`src/rtl/gc_unit.sv`:
```
// rtl/gc_unit.sv - shared global counter with round-robin per-core grant and host reload
module gc_unit #(
    parameter int N_CORE   = 4,
    parameter int GC_WIDTH = 16,
    parameter int PW       = (N_CORE > 1) ? $clog2(N_CORE) : 1
) (
    input  logic                clk,
    input  logic                rst_n,
    input  logic [N_CORE-1:0]   req_valid,
    output logic [N_CORE-1:0]   req_ready,
    output logic [GC_WIDTH-1:0] gc,
    input  logic                set_valid,
    input  logic [GC_WIDTH-1:0] set_value,
    output logic [PW-1:0]       grant_id,
    output logic                grant,
    output logic                wrapped
);

    logic [GC_WIDTH-1:0] r_cnt;
    logic [PW-1:0]       r_ptr;
    logic                r_wrapped;

    logic [N_CORE-1:0]   w_req_ready;
    logic [PW-1:0]       w_grant_id;
    logic                w_grant;
    logic [PW-1:0]       w_ptr_next;

    // Round-robin scan starting at the pointer; a reload or reset blocks every grant.
    always_comb begin
        int idx;
        w_req_ready = '0;
        w_grant_id  = '0;
        w_grant     = 1'b0;
        idx         = 0;
        if (rst_n && !set_valid) begin
            for (int k = 0; k < N_CORE; k++) begin
                idx = (int'(r_ptr) + k) % N_CORE;
                if (!w_grant && req_valid[idx]) begin
                    w_grant          = 1'b1;
                    w_req_ready[idx] = 1'b1;
                    w_grant_id       = PW'(idx);
                end
            end
        end
    end

    // Pointer moves to the core just after the one granted.
    always_comb begin
        w_ptr_next = PW'((int'(w_grant_id) + 1) % N_CORE);
    end

    // Counter, pointer and wrap flag; reload has priority over grants.
    always_ff @(posedge clk) begin
        if (!rst_n) begin
            r_cnt     <= '0;
            r_ptr     <= '0;
            r_wrapped <= 1'b0;
        end else if (set_valid) begin
            r_cnt     <= set_value;
            r_wrapped <= 1'b0;
        end else if (w_grant) begin
            r_cnt <= r_cnt + 1'b1;
            r_ptr <= w_ptr_next;
            if (&r_cnt) begin
                r_wrapped <= 1'b1;
            end
        end
    end

    assign req_ready = w_req_ready;
    assign grant_id  = w_grant_id;
    assign grant     = w_grant;
    assign gc        = r_cnt;
    assign wrapped   = r_wrapped;

endmodule

```
`config.mk`:
```
export PLATFORM = asap7
export DESIGN_NAME = gc_unit
export DESIGN_NICKNAME = d
export VERILOG_FILES = /design/src/rtl/gc_unit.sv
export SDC_FILE = /design/constraint.sdc
export NUM_CORES = 1
export LEC_CHECK = 0
export ABC_AREA = 1
export BUFFER_PORTS_ARGS = -buffer_cell BUFx3_ASAP7_75t_R
export CAP_MARGIN = 20
export CORE_UTILIZATION = 34
export CORNER = TC
export CTS_BUF_LIST = BUFx4_ASAP7_75t_R
export DETAILED_ROUTE_END_ITERATION = 7
export PLACE_DENSITY_LB_ADDON = 0.15
export SLEW_MARGIN = 10
export SYNTH_ARGS = -nofsm -noshare
export SYNTH_HDL_FRONTEND = slang
export SYNTH_SLANG_ARGS = --single-unit
export TNS_END_PERCENT = 20
```
`constraint.sdc`:
```
# times in ps, capacitances in fF
create_clock -name clk -period 370 [get_ports clk]
set_clock_uncertainty 10 [all_clocks]
set_input_delay 74 -clock clk [delete_from_list [all_inputs] [get_ports clk]]
set_output_delay 74 -clock clk [all_outputs]
set_load 3 [all_outputs]
```
==> impl.org, run 1 <==
** Clock tree
- After clock tree synthesis, the flow added hold-fix buffers numbering 0.
- In this run the number of H-tree levels came out at 1.
- Number of buffers added by the clock tree synthesis step :: 3
- The clock net in this run drives a total of 19 sinks.
- TritonCTS built the clock tree.
- Number of buffers on the longest clock path :: 2
- Worst skew pair latency :: 52 ps
- Clock transition at the registers of the reported paths :: approximately 22 ps
- The tree is rooted in a BUFx4_ASAP7_75t_R.

** Route
- Max layer used :: M5
- Antenna-violating nets left :: 0
- After detailed routing, the number of remaining DRC violations is 0.
- Dividing the detail-routed wire length by the instance count gives between 1 and 1.5 um.
- Initial DRC count :: 18
- For this block, the via count after detailed routing is between 2,000 and 2,500.
- Before antenna repair, the detailed router went through 2 iterations.
- In the detailed route, the total length drawn on M3 is ~250 um.
- Detailed routing placed a total of between 40 and 50 um of wire on M4.
- Via density per instance :: roughly 5.7
- Wire length after detailed routing :: ~530 um
- In the final routing, the length of wire on M2 measures between 200 and 250 um.

** Worst setup path
- Crit path launch type :: flip-flop
- Kind of capture point of the worst setup path :: primary output
- Largest driver fanout on the critical path :: 4
- On the worst path, the slowest cell contributes a delay of between 70 and 80 ps.
- The critical path contains buffers and inverters numbering 3 combined.
- Cell family with most CP delay :: flip-flops
- The worst setup path is of the flip-flop to primary output kind.
- Data arrives at the worst endpoint at 338 ps.
- Slowest-stage cell, CP :: DFFHQNx2_ASAP7_75t_R
- Required time worst endpoint :: ~290 ps
- Walking the worst path, the cells encountered are BUFx6f, XOR2x2, NOR2x2, OAI21x1, NOR2x1, NOR2x1, NOR2x2, OAI21x1, INVx1, BUFx3.

** Synthesis
- The number of different library cells used by synthesis comes to 28.
- Synthesis produced between 200 and 250 cells.
- For this run, the number of Yosys warnings is 1.
- Synth Net Count :: 255
- Syn Std Cell Area :: 26.1 um2
- Syn avg cell area :: between 0.1 and 0.15 um2
- Flip-flop and latch count after synthesis :: 19
- Yosys attributes the largest share of cell area to DFFHQNx1_ASAP7_75t_R, NAND2x1_ASAP7_75t_R, AOI21x1_ASAP7_75t_R.
- The synthesized design spends more area on one cell type than any other, namely DFFHQNx1_ASAP7_75t_R.
- Of the post-synthesis cell area, the dominant cell type holds between 20% and 30%.
- Portion of the post-synthesis area used by sequential elements :: roughly a fifth

** Cells and area
- Nets :: between 300 and 400
- Relative to the synthesized area, the layout overhead comes to 29.1%.
- Ratio of cells with drive above 1 in the final layout :: 38.3%
- The repair_antennas step left the layout with diodes totalling 0.

** Die
- After floorplanning, the core was divided into 32 placement rows.
- The die covers ~120 um2.
- The die is between 10 and 15 um tall.
- For this configuration, the core starts out at a cell density of a little over a third.
- Floorplan core area :: between 70 and 80 um2
- In this run the count of I/O pins placed on the die edge is 47.
- In this run the horizontal extent of the chip is between 10 and 15 um.

** Global routing
- The first global-routing pass estimated 900 um of wire.
- Pin count of the biggest net entering global routing :: 15
- The number of global-route vias before repair was a little over 2,000.
- Global-route congestion overflow total :: 0
- Overall fraction of global-route tracks in use :: under 10%

** Power and ir drop
- Power comes to 0.287 mW.
- Peak supply drop :: ~2.0 mV
- For this design the static power due to leakage is 28.9 nW.
- Pwr/cell area :: about 8500 mW/mm2

** Placement
- Before CTS, the worst setup slack after placement is -3.62 ps.
- The congestion estimate from routability-driven global placement came to ~0.54.
- After legalization and detailed placement, the total HPWL measured roughly 440 um.
- Buffers on Ports :: between 40 and 50

** STA
- Number of endpoints failing setup at the final stage :: 7
- Worst slew pin tran :: 61.0 ps
- Dividing the final minimum period by the clock period gives 114%.
- Final count of pins violating max slew :: 0
- Hold Violations, Final :: 0
- Final critical-path setup slack :: -51.9 ps
- Headroom to the max-slew limit came out at around 81%.
- The tightest hold path in the finished design has a slack of around 31 ps.
- Unrepaired setup endpoints after global routing :: yes
- Counting I/O delays and the setup requirement, the final critical path takes roughly 420 ps.
- Achievable clock frequency :: 2.37 GHz

** Run status
- Violations in the final reports :: setup timing
- Outcome :: finished, violations left

** Hold path
- Worst min path class :: primary input to flip-flop

** Run
- Across the run, the number of max-cap violations was 0.
==> path summary, 6_finish.rpt <==
check	from	end	slack, ps	cells after the start
hold reg to reg	wrapped$_SDFFE_PP0P_	wrapped$_SDFFE_PP0P_	44	1
setup reg to reg	r_ptr[0]$_SDFFE_PN0P_	gc[11]$_SDFFE_PN0P_	27	11
hold / removal	set_value[2]	gc[2]$_SDFFE_PN0P_	31	3
setup / recovery	r_ptr[0]$_SDFFE_PN0P_	req_ready[1]	-52	10
==> through the flow <==
| step | TNS [ps] | util, % | area [um2] | std cells |
|---|---|---|---|---|
| after global placement | -0.543 | 43.2 | 32.5 | 349 |
| final | -288 | 44.8 | 33.6 | 359 |
| after CTS | -300 | 44.6 | 33.5 | 358 |
| after detailed placement | -4.10 | 43.2 | 32.5 | 349 |
| after global routing | -383 | 44.8 | 33.6 | 359 |
| after floorplan | 0 | - | 26.1 | 232 |
==> cell type report <==
class / instances / area [um2]
clock buffer: 4 / 0.408
fill: 419 / 41.5
inverter: 40 / 1.85
multi-input combinational: 164 / 17.8
sequential: 19 / 5.55
tap: 64 / 1.87
timing repair buffer: 68 / 6.18
==> timing repair <==
action,CTS,global route
pin swaps,9,2
setup buffers,5,1
gates resized for setup,5,1
cloned,0,0
endpoints found under the setup margin,7,7
==> registers in the layout, indices dropped and copies added, names as in the netlist <==
register and cells:
r_ptr 2, gc 16, wrapped 1
==> power by group <==
part           switching, mW  internal, mW
sequential           0.00789        0.0688
clock                 0.0193        0.0195
combinational         0.0968        0.0747
total                  0.124         0.163
==> kinds of logic after synthesis <==
family / share of synthesized area, %
XOR/XNOR: 4.31
AO/OA/AOI/OAI: 28.2
AND/OR/NAND/NOR: 35.3
buffers and inverters: 11.0
flip-flops: 21.3
==> cell usage after synthesis <==
master / instances
OAI21x1_ASAP7_75t_R: 18
XOR2x2_ASAP7_75t_R: 6
BUFx2_ASAP7_75t_R: 5
AOI21x1_ASAP7_75t_R: 22
DFFHQNx1_ASAP7_75t_R: 19
NAND2x2_ASAP7_75t_R: 3
NOR3x1_ASAP7_75t_R: 1
AOI22x1_ASAP7_75t_R: 5
INVx3_ASAP7_75t_R: 2
NAND3x1_ASAP7_75t_R: 3
OR3x1_ASAP7_75t_R: 4
INVx1_ASAP7_75t_R: 35
XNOR2x2_ASAP7_75t_R: 1
BUFx6f_ASAP7_75t_R: 2
BUFx12f_ASAP7_75t_R: 1
NOR2x2_ASAP7_75t_R: 7
NOR2x1_ASAP7_75t_R: 27
AND2x4_ASAP7_75t_R: 1
AND3x1_ASAP7_75t_R: 8
AOI221x1_ASAP7_75t_R: 2
AND2x2_ASAP7_75t_R: 5
AO21x1_ASAP7_75t_R: 6
INVx2_ASAP7_75t_R: 3
OA21x2_ASAP7_75t_R: 10
OR4x1_ASAP7_75t_R: 1
NAND2x1_ASAP7_75t_R: 33
AND4x1_ASAP7_75t_R: 1
BUFx3_ASAP7_75t_R: 1
==> worst min-delay path: stages <==
cell and delay (ps):
BUFx3_ASAP7_75t_R 14, AOI22x1_ASAP7_75t_R 10, AOI21x1_ASAP7_75t_R 9
==> metal layers <==
layer | vias up | GRT usage, %
M7 | - | 0
M6 | 0 | 0
M5 | 0 | 1.79
M4 | 31 | 2.37
M3 | 87 | 11.7
M2 | 1054 | 13.9
M1 | 864 | -
==> placed cells by master, fill, tap and decap left out, types with 6 or more instances in the layout <==
cell type	netlist	layout
BUFx3_ASAP7_75t_R	1	64
NAND2x1_ASAP7_75t_R	33	31
XOR2x2_ASAP7_75t_R	6	6
INVx1_ASAP7_75t_R	35	35
OAI21x1_ASAP7_75t_R	18	18
NOR2x2_ASAP7_75t_R	7	7
AO21x1_ASAP7_75t_R	6	6
DFFHQNx1_ASAP7_75t_R	19	18
AOI21x1_ASAP7_75t_R	22	22
NOR2x1_ASAP7_75t_R	27	27
OA21x2_ASAP7_75t_R	10	10
AND3x1_ASAP7_75t_R	8	8
Power figures use the tool's default switching activity.
==> inputs of run 2 (changes only) <==
- CORE_ASPECT_RATIO: not set -> 1.25
==> run 2 against run 1 <==
The flow still finishes with violations (setup timing). Non-clock buffer count stayed put. Sequential share of layout area is 0.065 points lower. Final cell count is 1.7% higher. Sequential cell count stayed put. Critical path depth stayed put. Global-route usage is 0.13 points lower. Critical path type unchanged. Critical endpoint unchanged. Largest cell class unchanged. Largest power group unchanged.
==> impl.org, run 2 (same netlist as run 1, synthesis figures left out) <==
** Clock tree
- At the later pin of the worst-skew pair, clock insertion delay measures ~52 ps.
- TritonCTS built the clock tree.
- The tree built by TritonCTS fans out to 19 sinks.
- In this run the number of H-tree levels came out at 1.
- After clock tree synthesis, the flow added hold-fix buffers numbering 0.
- Root Buffer Master :: BUFx4_ASAP7_75t_R
- Buffers inserted during clock tree synthesis total 3.
- The clock passes through at most 2 buffers.
- Clock-pin slew was measured on the worst setup and hold paths at between 20 and 25 ps.

** Route
- The count of nets left with antenna violations once routing finished came out at 0.
- Number of vias after detailed routing :: ~2,000
- Number of iterations in the first detailed-routing pass :: 3
- In the final routing, the length of wire on M2 measures 201 um.
- DR WL M4 :: between 30 and 40 um
- Wire length after detailed routing :: about 540 um
- Initial DRC count :: 32
- In the routed layout, each cell is associated on average with a via count of approximately 5.5.
- For this run, design rule violations remaining after detail routing come to 0.
- Dividing the detail-routed wire length by the instance count gives roughly 1.5 um.
- After detailed routing, the M3 layer carries about 270 um of wire.

** Hold path
- The worst hold path terminates at gc[4]$_SDFFE_PN0P_.
- Cell depth of the worst hold path :: 3
- The path class of the tightest hold or removal check is primary input to flip-flop.
- Startpoint of the worst hold path :: set_value[4]

** STA
- Based on the critical path, the design can be clocked at up to 2.37 GHz.
- Smallest hold slack :: between 30 and 40 ps
- Setup repair after global routing could not meet its margin everywhere.
- Post-layout min period :: 422 ps
- Final count of pins violating max slew :: 0
- Worst slew margin relative to its limit :: 81.9%
- In the finished design, the share of the clock period the worst path needs comes to 114%.
- In the final timing run, aggregate negative setup slack is -302 ps.
- Final critical-path setup slack :: -51.7 ps
- Worst slew pin tran :: ~58 ps
- The number of endpoints with negative hold slack in the final report came to 0.
- Number of endpoints failing setup at the final stage :: 7

** Worst setup path
- The worst setup path is launched from a flip-flop.
- List of cells traversed by the critical path :: BUFx6f, XOR2x2, NOR2x2, OAI21x1, NOR2x1, NOR2x1, NOR2x2, OAI21x1, INVx1, BUFx3
- The worst setup path is captured at a primary output.
- The startpoint identified for the worst register-to-register timing path is r_ptr[0]$_SDFFE_PN0P_.
- At the worst endpoint, the arrival time is between 300 and 400 ps.
- Cells on worst reg2reg path :: 11
- Largest driver fanout on the critical path :: 4
- Cell family with most CP delay :: simple AND/OR/NAND/NOR gates
- In this run the critical register-to-register path is captured at gc[14]$_SDFFE_PN0P_.
- Critical path's largest stage delay :: 71 ps
- Slowest-stage cell, CP :: DFFHQNx1_ASAP7_75t_R
- Register-to-register path setup slack :: approximately 25 ps
- Required time worst endpoint :: approximately 290 ps
- Kind of critical path :: flip-flop to primary output
- The critical path contains buffers and inverters numbering 3 combined.

** Power and ir drop
- Of the total power, registers draw about a quarter.
- Summed over all cells, the static leakage comes to 28.6 nW.
- Total Power Consumption :: between 0.2 and 0.3 mW
- Internal power summed over all cells :: 0.162 mW
- Switching power as a share of total power :: 43.5%
- Net Sw Power :: 0.125 mW
- The clock network accounts for between 10% and 20% of the total power.
- Share of total power in combinational logic :: 59.7%
- In this run the power density over the cells is approximately 8500 mW/mm2.
- Across the VDD grid, the largest voltage drop is approximately 1.8 mV.

** Placement
- Buffers on Ports :: 46
- Prior to clock tree synthesis, the placed netlist has a worst setup slack of between 0.04 and 0.05 ps.
- HPWL after detailed placement :: 454 um
- Post-detailed-placement cell area :: about 33 um2
- At the end of routability-driven placement, the weighted congestion stood at between 0.5 and 0.6.
- After detailed placement, the design holds a cell count of 356.

** Global routing
- In the global route stage, M3 resource usage came out at a little over an eighth.
- Overall fraction of global-route tracks in use :: around 6%
- First-pass GRT wire length :: approximately 910 um
- The number of global-route vias before repair was between 2,000 and 2,500.
- Global routing consumed, on the M4 layer, between 2 and 2.5% of the routing resources.
- In this run the most used layer during global routing was M3.
- Global routing usage on M2 :: between 10% and 20%
- Entering global routing, the biggest net connects 15 pins.
- Summed over all layers, the global routing overflow is 0.

** Cells and area
- The area growth from synthesis to layout is 29.3%.
- In the layout the commonest cells are BUFx3_ASAP7_75t_R, INVx1_ASAP7_75t_R, NAND2x1_ASAP7_75t_R.
- Antenna cells :: 0
- Final design area excluding fillers :: 33.7 um2
- Nets :: between 300 and 400
- Ratio of cells with drive above 1 in the final layout :: between 30 and 40%
- The register with the most flip-flops in the layout has 16 of them.
- Number of fill cells :: 434
- Leaving out fill and tap cells, the most frequent cell in the layout is BUFx3_ASAP7_75t_R.
- Post-Route Utilization :: a little under half
- Non-Filler Instances :: 365

** Run status
- The run finished, with violations left.
- Violations in the final reports :: setup timing

** Die
- Top-level I/O count :: 47
- Width of the chip :: slightly below 10 um
- The floorplan step defined a die boundary enclosing approximately 120 um2.
- Floorplan core area :: approximately 73 um2
- The initial utilization of the core area, before any placement, comes to 35.5%.
- From bottom edge to top edge, the die measures 11.8 um.
- Standard-cell rows :: 35

** Run
- Max-cap violations in this run came to 0.
==> run 2: power by group through the flow <==
stage	registers, mW	clock network, mW	logic, mW
after floorplan	0.0760	0	0.131
after global placement	0.0789	0	0.169
after detailed placement	0.0788	0	0.168
after CTS	0.0764	0.0397	0.172
after global routing	0.0771	0.0415	0.180
final	0.0763	0.0394	0.172
==> run 2: worst min-delay path: stages <==
cell and delay (ps):
BUFx3_ASAP7_75t_R 14, AOI22x1_ASAP7_75t_R 10, AOI21x1_ASAP7_75t_R 9
==> run 2: per-layer routing <==
metal,vias up,part of all wire [%]
M1,864,-
M4,30,6.8
M3,77,50
M6,0,0
M7,-,0
M2,1024,37
M5,0,5.4
==> run 2: what timing repair did <==
action,4_1_cts,5_1_grt
pin swaps,6,1
setup buffers,5,0
gates resized for setup,1,0
hold endpoints to repair,0,0
endpoints found under the setup margin,7,7
==> run 2: how the worst max path moves through the flow <==
| stage | start | to | slack [ps] | depth (start not counted) |
|---|---|---|---|---|
| after global placement | r_ptr[0]$_SDFFE_PN0P_ | req_ready[1] | 2 | 11 |
| after global routing | r_ptr[0]$_SDFFE_PN0P_ | req_ready[1] | -65 | 11 |
| after detailed placement | r_ptr[0]$_SDFFE_PN0P_ | req_ready[1] | 0.05 | 11 |
| after CTS | r_ptr[0]$_SDFFE_PN0P_ | req_ready[1] | -52 | 11 |
| after floorplan | r_ptr[0]$_SDFFE_PN0P_ | req_ready[1] | 2 | 11 |
| final | r_ptr[0]$_SDFFE_PN0P_ | req_ready[1] | -52 | 10 |
==> run 2: area by class of cell <==
type / instances / area, um2 / area share [%]
Clock buffer: 4 / 0.408 / 1.21
Inverter: 40 / 1.85 / 5.50
Multi-Input combinational cell: 164 / 17.7 / 52.6
Sequential cell: 19 / 5.54 / 16.5
Tap cell: 70 / 2.04 / 6.06
Timing Repair Buffer: 68 / 6.12 / 18.2
==> inputs of run 3 (changes only) <==
- CAP_MARGIN: 20 -> not set
- CTS_BUF_LIST: BUFx4_ASAP7_75t_R -> BUFx2_ASAP7_75t_R
==> run 3 against run 2 <==
The flow still finishes with violations (setup timing). Design area shrank 0.35%. Hold slack better by 1.8 ps. Global-route usage hardly changed. First-iteration DRC count rose by 3.1%. Largest power group unchanged.
==> impl.org, run 3 (same netlist as run 1, synthesis figures left out) <==
** Clock tree
- TritonCTS built the clock tree.
- The number of clock buffers added by TritonCTS is 3.
- Sinks on the clock net :: 19
- Clock transition at the registers of the reported paths :: roughly 35 ps
- CTS Hold Bufs :: 0
- The longest clock path from root to sink contains 2 buffers.
- Maximum level of the CTS H-tree :: 1
- Worst skew pair latency :: about 47 ps
- The tree is rooted in a BUFx2_ASAP7_75t_R.

** Power and ir drop
- VDD sags by at most 1.93 mV.
- Power spread over the standard cell area amounts to just over 8000 mW/mm2.
- Leakage :: about 28 nW

** Cells and area
- Nets :: between 300 and 400
- The register with the most flip-flops in the layout has 16 of them.
- The library cell used most frequently in the layout, excluding fill and tap cells, is BUFx3_ASAP7_75t_R.
- Area Overhead vs Synth :: 28.8%
- Antenna cells :: 0
- In the final layout, the share of cells above drive strength 1 is 37.6%.
- In the final layout, flip-flops and latches occupy between 5 and 6 um2.
- Leaving out fill and tap cells, the most frequent cells in the layout are BUFx3_ASAP7_75t_R, INVx1_ASAP7_75t_R, NAND2x1_ASAP7_75t_R.
- Number of fill cells :: 435
- Multi-input combinational cell area :: between 15 and 20 um2

** Die
- DIE HEIGHT :: approximately 12 um
- Once the floorplan was initialized, standard cells occupied between 30% and 40% of the core.
- Standard-cell rows :: 35
- Die outline area :: roughly 120 um2
- Pin placement for this block handled 47 I/O pins.
- Width of the chip :: slightly below 10 um
- In this run the standard cell core region covers ~73 um2.

** Hold path
- Startpoint of the worst hold path :: set_value[4]
- Worst min path class :: primary input to flip-flop

** Route
- Wire length after detailed routing :: 543 um
- In this run the remaining antenna-violating nets after routing total 0.
- Number of vias after detailed routing :: 2,022
- After detailed routing, the number of vias per cell comes to between 5 and 6.
- In the routed design, unresolved DRC markers number 0.
- Number of iterations in the first detailed-routing pass :: 2
- Initial DRC count :: 33
- Routed length per placed instance :: about 1.5 um

** Run status
- The final reports fail on setup timing.
- The run finished, with violations left.

** Worst setup path
- STA classifies the critical path startpoint as a flip-flop.
- Together, buffers and inverters on the worst path number 3.
- Cell family with most CP delay :: simple AND/OR/NAND/NOR gates
- Beginning of the worst register-to-register path :: r_ptr[0]$_SDFFE_PN0P_
- Walking the worst path, the cells encountered are BUFx6f, XOR2x2, NOR2x2, OAI21x1, NOR2x1, NOR2x1, NOR2x2, OAI21x1, INVx1, BUFx3.
- STA puts the critical path data required time at around 290 ps.
- Critical path's largest stage delay :: about 74 ps
- In this run the worst setup path begins at r_ptr[0]$_SDFFE_PN0P_.
- Data on the critical path arrives at its endpoint at roughly 340 ps.
- The setup path with the least slack is of type flip-flop to primary output.
- Largest driver fanout on the critical path :: 4
- The slowest stage of the critical path is the DFFHQNx1_ASAP7_75t_R cell.
- Kind of capture point of the worst setup path :: primary output

** Global routing
- Summed over all layers, the global routing overflow is 0.
- Pin count of the biggest net entering global routing :: 15
- The first global-routing pass estimated 909 um of wire.
- Overall fraction of global-route tracks in use :: under 10%
- The number of global-route vias before repair is ~2,200.

** STA
- Worst slew pin tran :: slightly below 60 ps
- Once routing completed, OpenROAD measured the worst setup slack at -49.8 ps.
- The number of pins with negative max-slew slack in the final report is 0.
- Achievable clock frequency :: 2.38 GHz
- Number of endpoints failing setup at the final stage :: 7
- The worst pin sits at a relative slew slack of between 80 and 90%.
- For the final routed database, the setup TNS stands at -290 ps.
- Hold Violations, Final :: 0
- Post-layout min period :: 420 ps
- Final clock period utilization by the worst path :: 113%
- Setup repair after global routing could not meet its margin everywhere.

** Placement
- Buffers placed on the I/O ports in this run total 46.
- Before CTS, the worst setup slack after placement is approximately 0.049 ps.
- Global placer's final weighted congestion :: between 0.5 and 0.6
- Once detailed placement completed, the half-perimeter wirelength came to roughly 450 um.

** Run
- Maximum Capacitance Violations :: 0
-- run 3: changes by cell type in the layout (fill, tap and decap cells not counted) --
cell               before  now
BUFx2_ASAP7_75t_R       0    4
BUFx4_ASAP7_75t_R       4    0
-- run 3: layer usage --
metal  global-route usage (%)  wire, um  vias up
M7                          0         0        -
M6                          0         0        0
M5                       2.49        30        0
M4                       2.01        38       32
M3                       13.6       272       76
M2                       11.1       201     1050
M1                          -         -      864
-- run 3: path summary, 6_finish.rpt --
| check | to | slack (ps) | depth (start not counted) |
|---|---|---|---|
| hold / removal | gc[4]$_SDFFE_PN0P_ | 33 | 3 |
| setup / recovery | req_ready[1] | -50 | 10 |
| hold reg to reg | wrapped$_SDFFE_PP0P_ | 42 | 1 |
| setup reg to reg | gc[14]$_SDFFE_PN0P_ | 24 | 11 |
-- run 3: cell type report --
type	count	area share (%)
Tap cell	70	6.08
Timing Repair Buffer	68	18.2
Inverter	40	5.52
Clock buffer	4	0.869
Sequential cell	19	16.5
Multi-Input combinational cell	164	52.8
-- run 3: what timing repair did --
action                     CTS  global route
pin swaps                    6             1
resized for setup            1             0
cloned                       0             0
setup endpoints to repair    7             7
setup buffers                5             0
-- run 3: stage by stage --
stage	area [um2]	cells	util [%]	hold WS, ps	power [mW]
after floorplan	26.1	232	-	41.9	0.207
after global placement	32.8	356	44.6	42.9	0.248
after detailed placement	32.8	356	44.6	44.1	0.247
after CTS	33.6	365	45.7	32.0	0.280
after global routing	33.6	365	45.7	30.8	0.290
final	33.6	365	45.7	32.6	0.278
-- run 3: worst min-delay path, cell delays in order --
cell and delay, ps:
BUFx3_ASAP7_75t_R 14, AOI22x1_ASAP7_75t_R 10, AOI21x1_ASAP7_75t_R 9
-- run 3: where the power goes --
part	leakage, nW	internal (mW)	switching (mW)
combinational	23.9	0.0741	0.0972
clock	0.273	0.0111	0.0198
sequential	4.29	0.0685	0.00756
total	28.4	0.154	0.125
